**src/rtl/nios2_sysid_arbiter.sv**
```systemverilog
// Two-master round-robin front end for the sysid slave with a fixed 2-cycle registered read path.
// After reset a checker reads both sysid words and reports whether they match the expected values.
module nios2_sysid_arbiter #(
  parameter logic [31:0] EXPECTED_ID        = 32'd1,
  parameter logic [31:0] EXPECTED_TIMESTAMP = 32'd1501838636
) (
  input  logic        clock,
  input  logic        reset,
  input  logic        m0_read,
  input  logic        m0_address,
  output logic        m0_waitrequest,
  output logic        m0_readdatavalid,
  output logic [31:0] m0_readdata,
  input  logic        m1_read,
  input  logic        m1_address,
  output logic        m1_waitrequest,
  output logic        m1_readdatavalid,
  output logic [31:0] m1_readdata,
  output logic        sid_address,
  input  logic [31:0] sid_readdata,
  output logic        check_done,
  output logic        id_ok,
  output logic        id_bad
);

  typedef enum logic [1:0] {StChkId, StChkTs, StWait, StDone} state_e;

  localparam logic [1:0] TagM0  = 2'd0;
  localparam logic [1:0] TagM1  = 2'd1;
  localparam logic [1:0] TagChk = 2'd2;

  state_e      state_q, state_d;
  logic        chk_issue, chk_addr, done;
  logic        grant0, grant1, accept, accept_addr;
  logic [1:0]  accept_tag;
  logic        last_grant_q;  // 1: m1 was granted last
  logic        valid1_q;
  logic [1:0]  tag1_q;
  logic        resp_valid_q, resp_addr_q;
  logic [1:0]  resp_tag_q;
  logic [31:0] resp_data_q;
  logic        chk_rsp, chk_cnt_q, id_match_q, ts_match_q;

  assign chk_rsp = resp_valid_q & (resp_tag_q == TagChk);

  // FSM state register
  always_ff @(posedge clock) begin
    if (reset) state_q <= StChkId;
    else       state_q <= state_d;
  end

  // FSM next state; the second checker response closes the wait
  always_comb begin
    state_d = state_q;
    unique case (state_q)
      StChkId: state_d = StChkTs;
      StChkTs: state_d = StWait;
      StWait:  if (chk_rsp && chk_cnt_q) state_d = StDone;
      StDone:  state_d = StDone;
      default: state_d = StChkId;
    endcase
  end

  // FSM outputs
  always_comb begin
    chk_issue = 1'b0;
    chk_addr  = 1'b0;
    done      = 1'b0;
    unique case (state_q)
      StChkId: chk_issue = 1'b1;
      StChkTs: begin
        chk_issue = 1'b1;
        chk_addr  = 1'b1;
      end
      StDone:  done = 1'b1;
      default: ;
    endcase
  end

  // Masters only see grants once the checker has released the slave
  always_comb begin
    grant0      = done & ~reset & m0_read & (~m1_read | last_grant_q);
    grant1      = done & ~reset & m1_read & (~m0_read | ~last_grant_q);
    accept      = (chk_issue & ~reset) | grant0 | grant1;
    accept_addr = chk_issue ? chk_addr : (grant1 ? m1_address : m0_address);
    accept_tag  = chk_issue ? TagChk : (grant1 ? TagM1 : TagM0);
  end

  assign m0_waitrequest = m0_read & ~grant0;
  assign m1_waitrequest = m1_read & ~grant1;

  always_ff @(posedge clock) begin
    if (reset) begin
      last_grant_q <= 1'b1;
      valid1_q     <= 1'b0;
      tag1_q       <= TagM0;
      sid_address  <= 1'b0;
      resp_valid_q <= 1'b0;
      resp_tag_q   <= TagM0;
      resp_addr_q  <= 1'b0;
      resp_data_q  <= '0;
      chk_cnt_q    <= 1'b0;
      id_match_q   <= 1'b0;
      ts_match_q   <= 1'b0;
    end else begin
      if (grant0 || grant1) last_grant_q <= grant1;
      valid1_q <= accept;
      if (accept) begin
        sid_address <= accept_addr;
        tag1_q      <= accept_tag;
      end
      resp_valid_q <= valid1_q;
      if (valid1_q) begin
        resp_tag_q  <= tag1_q;
        resp_addr_q <= sid_address;
        resp_data_q <= sid_readdata;
      end
      if (chk_rsp) begin
        chk_cnt_q <= 1'b1;
        if (resp_addr_q) ts_match_q <= (resp_data_q == EXPECTED_TIMESTAMP);
        else             id_match_q <= (resp_data_q == EXPECTED_ID);
      end
    end
  end

  assign m0_readdatavalid = resp_valid_q & (resp_tag_q == TagM0);
  assign m1_readdatavalid = resp_valid_q & (resp_tag_q == TagM1);
  assign m0_readdata      = resp_data_q;
  assign m1_readdata      = resp_data_q;

  assign check_done = done;
  assign id_ok      = done & id_match_q & ts_match_q;
  assign id_bad     = done & ~(id_match_q & ts_match_q);

endmodule

```
**config.mk**
```make
export PLATFORM = ihp-sg13g2
export DESIGN_NAME = nios2_sysid_arbiter
export DESIGN_NICKNAME = d
export VERILOG_FILES = /design/src/rtl/nios2_sysid_arbiter.sv
export SDC_FILE = /design/constraint.sdc
export NUM_CORES = 1
export LEC_CHECK = 0
export ABC_CLOCK_PERIOD_IN_PS = 1300
export BUFFER_PORTS_ARGS = -buffer_cell sg13g2_buf_2
export CAP_MARGIN = 40
export CORE_MARGIN = 18
export CORE_UTILIZATION = 25
export DETAILED_ROUTE_END_ITERATION = 10
export PLACE_DENSITY = 0.5
export SLEW_MARGIN = 20
export SYNTH_ARGS = -nofsm -noshare
export SYNTH_HDL_FRONTEND = slang
export SYNTH_SLANG_ARGS = --single-unit
export TNS_END_PERCENT = 5
```
**constraint.sdc**
```tcl
create_clock -name clock -period 1.3 [get_ports clock]
set_clock_uncertainty 0.2 [all_clocks]
set_input_delay 0.325 -clock clock [delete_from_list [all_inputs] [get_ports clock]]
set_output_delay 0.325 -clock clock [all_outputs]
set_load 0.02 [all_outputs]
```
==> key figures, run 1 <==
Run status
  – Status: finished with violations
  – Failing checks: setup timing

GRT
  – GRT Resource Usage Total: 0.0507
  – Number of global-route vias before repair: ~2200
  – Total gr overflow: 0
  – Initial antenna violation count: 0
  – Largest net degree at the start of global routing: 9
  – First-pass GRT wire length: 14800 um

Floorplanning
  – Die Ht: about 160 um
  – Core Box Area: around 16000 um2
  – Effective utilization at floorplan: 0.258
  – Std-Cell Rows: 33
  – Die width: approximately 160 um
  – IO Pins: 110
  – N_taps: 0
  – Die Area: about 27000 um2

Yosys
  – Mapped Area: 4110 um2
  – Post-synth cell types: 22
  – Mean Syn Cell Area: about 16 um2
  – Sequential area share after synthesis: 0.549
  – Synthesized flop and latch total: 46
  – Synth warn: 1
  – Syn Inst Count: between 200 and 300

Detailed routing
  – DRT Pass-1 Iters: 4
  – Drt drc: 0
  – Via count: between 2000 and 2500
  – Routed WL per cell: 23.9 um
  – Routed Antenna Nets: 0
  – Via density: approximately 4.9
  – Drt initial violations: 89
  – Aggregate routed wire length: between 10000 and 15000 um

Critical path
  – R2r setup slk: roughly 0.16 ns
  – Max FO, Critical Path: 2
  – R2R Path End: ts_match_q
  – Critical Path End Type: output port
  – Register-to-Register Path Depth: 4
  – Reg-to-reg critical path startpoint: m0_readdata[21]
  – Startpoint Class: flip-flop
  – Crit path required time: 0.77 ns
  – Worst Path Class, Setup: reg -> out
  – CP arrival: 0.86 ns

Timing
  – Worst-margin pin slew: around 0.21 ns
  – Fin crit share: 1.07
  – Final setup fails: 3
  – Rel. slew slack: 0.917
  – Max-fanout violation count: 0
  – Peak Freq: slightly above 700 MHz
  – Min Tclk post-route: approximately 1.4 ns
  – Final Worst Setup Slack: -0.0876 ns
  – Final count of pins violating max slew: 0
  – Final Hold Fails: 0
  – RSZ-0062 raised after global routing: true

Place
  – DP Area: around 5300 um2
  – Placer Congestion: 0.530
  – Hpwl dp: roughly 8200 um
  – Port Buffer Count: 109
  – Place WS: -0.0378 ns

Power
  – Worst vdd ir: 4.30 mV
  – Clock network fraction of total power: 0.187
  – Pint: approximately 2.5 mW
  – Switching Power: around 0.63 mW
  – Comb power frac: 0.147
  – Power Density: ~560 nW/um2
  – Switching part of the total power: 0.203
  – Sequential power share: 0.666
  – Lkg Pwr: approximately 670 nW

Clocking
  – H-Tree Depth: 3
  – Skew-Pair Late Insertion Delay: 0.23 ns
  – # hold bufs at CTS: 0
  – Clock tree buffer depth: 2
  – Sink count of the clock tree: 46
  – CTS tree: built
  – Reg clk slew, reported paths: about 0.050 ns
  – Root buf cell: buf_4
  – Num CTS Buffers: 9

Finish
  – Register area: approximately 2300 um2
  – Synthesis-to-layout area growth: 36.0%
  – Nets@finish: ~460
  – Ant. Diodes: 0
  – Multi-input gate area: around 1500 um2
  – Final Cell Area: ~5600 um2
  – Fraction of layout cells with a size suffix above 1: 0.319
  – Fillers: about 1100
  – Final Core Density: 0.351

Hold path
  – Hold Path Depth: 3
  – Hold endpoint: m0_readdata[15]
  – HP Class: in -> reg
  – Hold_sp: sid_readdata[15]

Flow run
  – Max-Cap Viols: 0
## registers in the layout, summed over array words and instances, names as in the netlist
register and cells:
chk_cnt_q 1, id_match_q 1, last_grant_q 1, m0_readdata 32, resp_addr_q 1, resp_tag_q 2
resp_valid_q 1, sid_address 1, state_q 2, tag1_q 2, ts_match_q 1, valid1_q 1
## per-stage QoR
stage	setup TNS [ns]	hold WS [ns]	instances	total power [mW]
floorplan	0	0.0723	308	2.35
global placement	-0.0478	0.0866	406	2.54
detailed placement	-0.190	0.0910	406	2.54
CTS	-0.256	0.0438	420	3.14
global route	-0.475	0.0309	420	3.25
finish	-0.177	0.0575	420	3.11
## worst max-delay path, stage by stage, from the launching register on
cell and delay (ns):
dfrbpq_2 0.19, and2_1 0.07, or4_1 0.19, and2_2 0.10
buf_8 0.08
## timing repair
item,4_1_cts,5_1_grt
setup buffers,3,0
resized for setup,6,7
pin swaps,3,0
endpoints found under the hold margin,0,0
setup endpoints to repair,3,7
## cell type report
class,instances,area share
clock buffer,9,0.0234
inverter,10,0.0101
sequential,46,0.404
timing repair buffer,146,0.235
tie,46,0.0598
multi-input combinational,161,0.266
clock inverter,2,0.00195
## cell usage in the layout, fill, tap and decap left out
master      n
buf_2     111
tiehi      46
dfrbpq_1   43
a21oi_1    40
nand2_1    39
nand2b_1   35
buf_1      32
inv_1      11
o21ai_1     9
buf_4       9
nand4_1     7
or4_1       5
nor4_1      5
nand3_1     3
nor2_1      3
dfrbpq_2    3
buf_8       3
and2_1      2
nor3_2      2
nor2b_1     2
nand2_2     1
inv_2       1
nor2_2      1
and2_2      1
and3_1      1
a21oi_2     1
nor3_1      1
a221oi_1    1
nand3b_1    1
nor4_2      1
## kinds of logic (layout without fill, tap and decap cells)
family          Yosys count  in the layout  share of synthesized area
compound gates           51             51                      0.114
buf+inv                  55            167                     0.0945
flops                    46             46                      0.549
other cells               1             46                    0.00177
simple gates            110            110                      0.241
## synth_stat cells
cell / n / area (um2)
a21oi_1: 41 / 372
a221oi_1: 1 / 14.5
and2_1: 3 / 27.2
and3_1: 1 / 12.7
buf_1: 44 / 319
buf_4: 1 / 14.5
dfrbpq_1: 46 / 2250
inv_1: 10 / 54.4
nand2_1: 39 / 283
nand2_2: 1 / 10.9
nand2b_1: 35 / 318
nand3_1: 3 / 27.2
nand3b_1: 1 / 12.7
nand4_1: 7 / 76.2
nor2_1: 4 / 29.0
nor2b_1: 2 / 18.1
nor3_1: 3 / 27.2
nor4_1: 5 / 54.4
nor4_2: 1 / 21.8
o21ai_1: 9 / 81.6
or4_1: 5 / 72.6
tiehi: 1 / 7.26
## layer usage
layer	track usage	wire, um
Metal4	0	12
Metal2	0.127	5370
Metal3	0.0810	4640
Metal5	0	0
## power by group through the flow
| stage | sequential, mW | combinational (mW) | clock (mW) |
|---|---|---|---|
| after floorplan | 2.11 | 0.233 | 0 |
| after global placement | 2.09 | 0.451 | 0 |
| after detailed placement | 2.09 | 0.450 | 0 |
| after CTS | 2.07 | 0.458 | 0.611 |
| after global routing | 2.08 | 0.504 | 0.668 |
| final | 2.07 | 0.457 | 0.582 |
## how the worst max path moves through the flow
stage	end	from	slack, ns	cells past startpoint
global route	m1_waitrequest	last_grant_q	-0.16	4
detailed placement	m1_waitrequest	m1_read	-0.04	5
finish	m1_waitrequest	last_grant_q	-0.09	4
floorplan	m1_waitrequest	reset	0.02	3
global placement	m1_waitrequest	m1_read	-0.03	5
CTS	m1_waitrequest	last_grant_q	-0.1	4
Power figures use the tool's default switching activity.
==> run 2: changes to the inputs <==
- CORE_MARGIN: 18 -> not set
- GPL_TIMING_DRIVEN: not set -> 0
==> run 2 against run 1 <==
Compared with the run above:
- the run still ends with setup timing unresolved
- wire length is 14% higher
- register-to-register slack got worse by 0.10 ns
- sequential power hardly changed
- maximum frequency decreased by 1.6%
- sequential cell count did not move
- via count rose by 6.4%
- global-route usage up 0.80 points
- die area is 1.2% lower
- hold slack improved by 0.0043 ns
- combinational power grew 7.7%
- first-iteration DRC count fell by 10%
- total power rose by 1.1%
- critical path type is now in -> out
- highest routed layer unchanged
==> key figures, run 2 (same netlist as run 1, synthesis figures left out) <==
Run status
  – Failing checks: setup timing
  – Status: finished with violations

GRT
  – GRT Resource Usage Total: 0.0587
  – Grt Metal4 use: 0
  – Gr busiest metal: Metal2
  – Initial antenna violation count: 0
  – First-pass GRT wire length: between 15000 and 20000 um
  – GRT Metal2 Usage: 0.143
  – Largest net degree at the start of global routing: 9
  – Number of global-route vias before repair: around 2300
  – Metal3 Usage GRT: 0.0967
  – Total gr overflow: 0

Timing
  – Final Worst Setup Slack: -0.110 ns
  – Peak Freq: slightly above 700 MHz
  – Worst-margin pin slew: 0.215 ns
  – Hold slack: between 0.06 and 0.07 ns
  – RSZ-0062 raised after global routing: true
  – Max-fanout violation count: 0
  – Final count of pins violating max slew: 0
  – Rel. slew slack: 0.914
  – TNS Setup: -0.205 ns
  – Final setup fails: 3
  – Final Hold Fails: 0
  – Fin crit share: 1.08
  – Min Tclk post-route: ~1.4 ns

Floorplanning
  – Die width: approximately 160 um
  – N_taps: 0
  – IO Pins: 110
  – Die Ht: approximately 160 um
  – Die Area: ~27000 um2
  – Effective utilization at floorplan: 0.258
  – Std-Cell Rows: 33
  – Core Box Area: about 16000 um2

Finish
  – Max reg flops: 32
  – Final Cell Area: 5740 um2
  – Ant. Diodes: 0
  – Most common cell after layout, fill and taps aside: buf_2
  – Synthesis-to-layout area growth: 39.8%
  – Nets@finish: roughly 480
  – Most frequent cells in the layout: 110 x buf_2, 60 x buf_1, 46 x tiehi
  – Post-Layout Cell Count: between 400 and 500
  – Fraction of layout cells with a size suffix above 1: 0.291
  – Fillers: ~1100

Clocking
  – Sink count of the clock tree: 46
  – Reg clk slew, reported paths: 0.05 ns
  – H-Tree Depth: 3
  – Clock tree buffer depth: 2
  – Skew-Pair Late Insertion Delay: 0.23 ns
  – # hold bufs at CTS: 0
  – Root buf cell: buf_4
  – Num CTS Buffers: 9
  – CTS tree: built

Power
  – Lkg Pwr: between 600 and 700 nW
  – Worst vdd ir: about 7.4 mV
  – Power Density: roughly 550 nW/um2

Detailed routing
  – Drt drc: 0
  – DRT Pass-1 Iters: 4
  – Aggregate routed wire length: between 10000 and 15000 um
  – Via count: around 2200
  – Drt initial violations: 80
  – Via density: 4.88
  – Routed Antenna Nets: 0
  – Routed WL per cell: between 20 and 30 um

Place
  – Port Buffer Count: 109
  – DP Area: 5510 um2
  – Hpwl dp: between 9000 and 10000 um
  – Placer Congestion: 0.522
  – Cell count after placement: 429

Flow run
  – Max-Cap Viols: 0

Critical path
  – Crit path required time: between 0.7 and 0.8 ns
  – Max FO, Critical Path: 4
  – Critical Path End Type: output port
  – CP arrival: between 0.8 and 0.9 ns
  – Startpoint Class: primary input
  – Worst Path Class, Setup: in -> out

Hold path
  – HP Class: in -> reg
## run 2: cell count changes in the layout (fill, tap and decap cells not counted)
cell | before | now
and2_1 | 2 | 3
and2_2 | 1 | 0
buf_1 | 32 | 60
buf_2 | 111 | 110
buf_8 | 3 | 2
dfrbpq_1 | 43 | 41
dfrbpq_2 | 3 | 5
inv_1 | 11 | 12
inv_2 | 1 | 0
nor3_1 | 1 | 3
nor3_2 | 2 | 0
## run 2: path summary, 6_finish.rpt
check | startpoint | endpoint | slack, ns | cells past startpoint
hold / removal | sid_readdata[14] | m0_readdata[14] | 0.06 | 3
hold reg to reg | tag1_q[0] | tag1_q[0] | 0.11 | 2
setup / recovery | reset | m1_waitrequest | -0.11 | 5
setup reg to reg | resp_tag_q[1] | id_match_q | 0.06 | 4
## run 2: per-layer routing
layer   routed length [um]  up-vias
Metal4                  36        0
Metal5                   0        -
Metal2                5970      958
Metal3                5390       14
Metal1                   -     1203
## run 2: cell type report
type                       instances  area, um2  area share
timing repair buffer             128       1160       0.202
clock inverter                     2       10.9     0.00190
clock buffer                       9        131      0.0228
inverter                          10       54.4     0.00948
sequential                        46       2260       0.394
multi-input combinational        161       1470       0.256
tie                               46        334      0.0582
buffer                            44        319      0.0556
## run 2: timing repair
item | 4_1_cts | 5_1_grt
setup buffers | 7 | 0
gates resized for setup | 9 | 4
pin swaps | 3 | 4
setup endpoints to repair | 6 | 10
## run 2: critical path, cell delays in order
cell    delay (ns)
buf_2         0.09
buf_8         0.09
or4_1         0.21
and2_1        0.10
buf_8         0.08
## run 2: report_power, final
part	switching, mW	total (mW)	internal, mW
clock	0.323	0.584	0.259
sequential	0.0536	2.07	2.01
combinational	0.275	0.492	0.217
## run 2: through the flow
stage / power [mW] / setup WS (ns) / utilization
2_1_floorplan: 2.35 / 0.0193 / -
3_3_place_gp: 2.56 / -0.174 / 0.341
3_5_place_dp: 2.58 / -0.336 / 0.346
4_1_cts: 3.17 / -0.119 / 0.360
5_1_grt: 3.28 / -0.157 / 0.360
6_report: 3.14 / -0.110 / 0.360
==> run 3: changes to the inputs <==
- SKIP_LAST_GASP: not set -> 1
==> run 3 against run 2 <==
Compared with the run above:
- the run still ends with setup timing unresolved
- sequential power about the same
- sequential cell count unchanged
- total power about the same
- critical endpoint unchanged
- largest cell class unchanged
- cell count unchanged
- highest routed layer unchanged
- register-to-register slack about the same
==> key figures, run 3 (same netlist as run 1, synthesis figures left out) <==
Run status
  – Status: finished with violations
  – Failing checks: setup timing

Detailed routing
  – Drt initial violations: 77
  – Routed Antenna Nets: 0
  – Aggregate routed wire length: ~11000 um
  – Drt drc: 0
  – Via density: 4.88
  – Metal4 wire length: between 40 and 50 um
  – Metal3 WL post-DR: roughly 5400 um
  – Max Used Layer: Metal4
  – Routed WL per cell: 25.5 um
  – DRT Pass-1 Iters: 4
  – Via count: between 2000 and 2500
  – Wl on Metal2: slightly below 6000 um

Timing
  – TNS Setup: -0.234 ns
  – Final setup fails: 3
  – Final Worst Setup Slack: -0.110 ns
  – Worst-margin pin slew: roughly 0.23 ns
  – RSZ-0062 raised after global routing: true
  – Rel. slew slack: 0.907
  – Hold slack: 0.0617 ns
  – Min Tclk post-route: between 1 and 1.5 ns
  – Final count of pins violating max slew: 0
  – Fin crit share: 1.08
  – Max-fanout violation count: 0
  – Peak Freq: roughly 700 MHz
  – Final Hold Fails: 0

GRT
  – Initial antenna violation count: 0
  – First-pass GRT wire length: ~17000 um
  – Number of global-route vias before repair: approximately 2300
  – Total gr overflow: 0
  – GRT Resource Usage Total: 0.0587
  – Largest net degree at the start of global routing: 9

Floorplanning
  – Std-Cell Rows: 33
  – Die Area: ~27000 um2
  – N_taps: 0
  – Die Ht: 163 um
  – Effective utilization at floorplan: 0.258
  – IO Pins: 110
  – Core Box Area: roughly 16000 um2
  – Die width: 163 um

Clocking
  – H-Tree Depth: 3
  – Num CTS Buffers: 9
  – Reg clk slew, reported paths: 0.05 ns
  – Root buf cell: buf_4
  – Clock tree buffer depth: 2
  – # hold bufs at CTS: 0
  – CTS tree: built
  – Sink count of the clock tree: 46
  – Skew-Pair Late Insertion Delay: 0.23 ns

Critical path
  – Crit path required time: between 0.7 and 0.8 ns
  – Max FO, Critical Path: 4
  – Worst Path Class, Setup: in -> out
  – Critical Path End Type: output port
  – CP arrival: around 0.9 ns
  – Startpoint Class: primary input

Finish
  – Fraction of layout cells with a size suffix above 1: 0.280
  – Nets@finish: between 400 and 500
  – Max reg flops: 32
  – Ant. Diodes: 0
  – Fillers: 1087
  – Most frequent cells in the layout: 109 x buf_2, 61 x buf_1, 46 x tiehi
  – Most common cell after layout, fill and taps aside: buf_2
  – Synthesis-to-layout area growth: 39.4%

Hold path
  – HP Class: in -> reg

Power
  – Total power: around 3.1 mW
  – Lkg Pwr: about 650 nW
  – Power Density: about 550 nW/um2
  – Worst vdd ir: between 7 and 8 mV

Place
  – Placer Congestion: ~0.52
  – Port Buffer Count: 109
  – Hpwl dp: 9320 um
  – Place WS: -0.336 ns

Flow run
  – Max-Cap Viols: 0
-- run 3: cell count changes in the layout (fill, tap and decap cells not counted) --
cell / before / now
a21oi_2: 1 / 0
buf_1: 60 / 61
nor2_1: 3 / 4
dfrbpq_1: 41 / 43
dfrbpq_2: 5 / 3
buf_2: 110 / 109
nor2_2: 1 / 0
a21oi_1: 40 / 41
-- run 3: layout make-up --
type,instances,area [um2],area share
clock inverters,2,10.9,0.00190
repair buffers,128,1160,0.202
multi-input cells,161,1460,0.255
clock buffers,9,131,0.0228
plain buffers,44,319,0.0558
inverters,10,54.4,0.00951
tie cells,46,334,0.0583
flip-flops and latches,46,2260,0.394
-- run 3: what timing repair did --
action	in CTS	in global routing
hold endpoints to repair	0	0
resized for setup	7	1
pin swaps	3	2
gates cloned	0	0
setup endpoints to repair	6	10
setup buffers	7	0
-- run 3: final timing paths --
kind	from	endpoint	slack, ns	cells after the start
setup / recovery	reset	m1_waitrequest	-0.11	5
setup reg to reg	resp_tag_q[1]	id_match_q	0.05	4
hold reg to reg	tag1_q[0]	tag1_q[0]	0.11	2
hold / removal	sid_readdata[14]	m0_readdata[14]	0.06	3
-- run 3: metrics by stage --
stage	utilization	instance area [um2]	instances
6_report	0.360	5730	446
5_1_grt	0.360	5730	446
3_5_place_dp	0.346	5510	429
4_1_cts	0.359	5720	446
3_3_place_gp	0.341	5420	417
2_1_floorplan	-	4430	308
-- run 3: power by group --
part	total (mW)	switching [mW]	internal, mW
logic	0.491	0.275	0.216
clock network	0.583	0.323	0.259
registers	2.07	0.0536	2.01
total	3.14	0.651	2.49
-- run 3: layer usage --
layer,up-vias,GRT usage
Metal5,-,0
Metal4,0,0
Metal3,16,0.0969
Metal2,958,0.143
Metal1,1203,-
-- run 3: worst max-delay path: stages --
cell    delay (ns)
buf_2         0.09
buf_8         0.09
or4_1         0.21
and2_1        0.10
buf_8         0.08
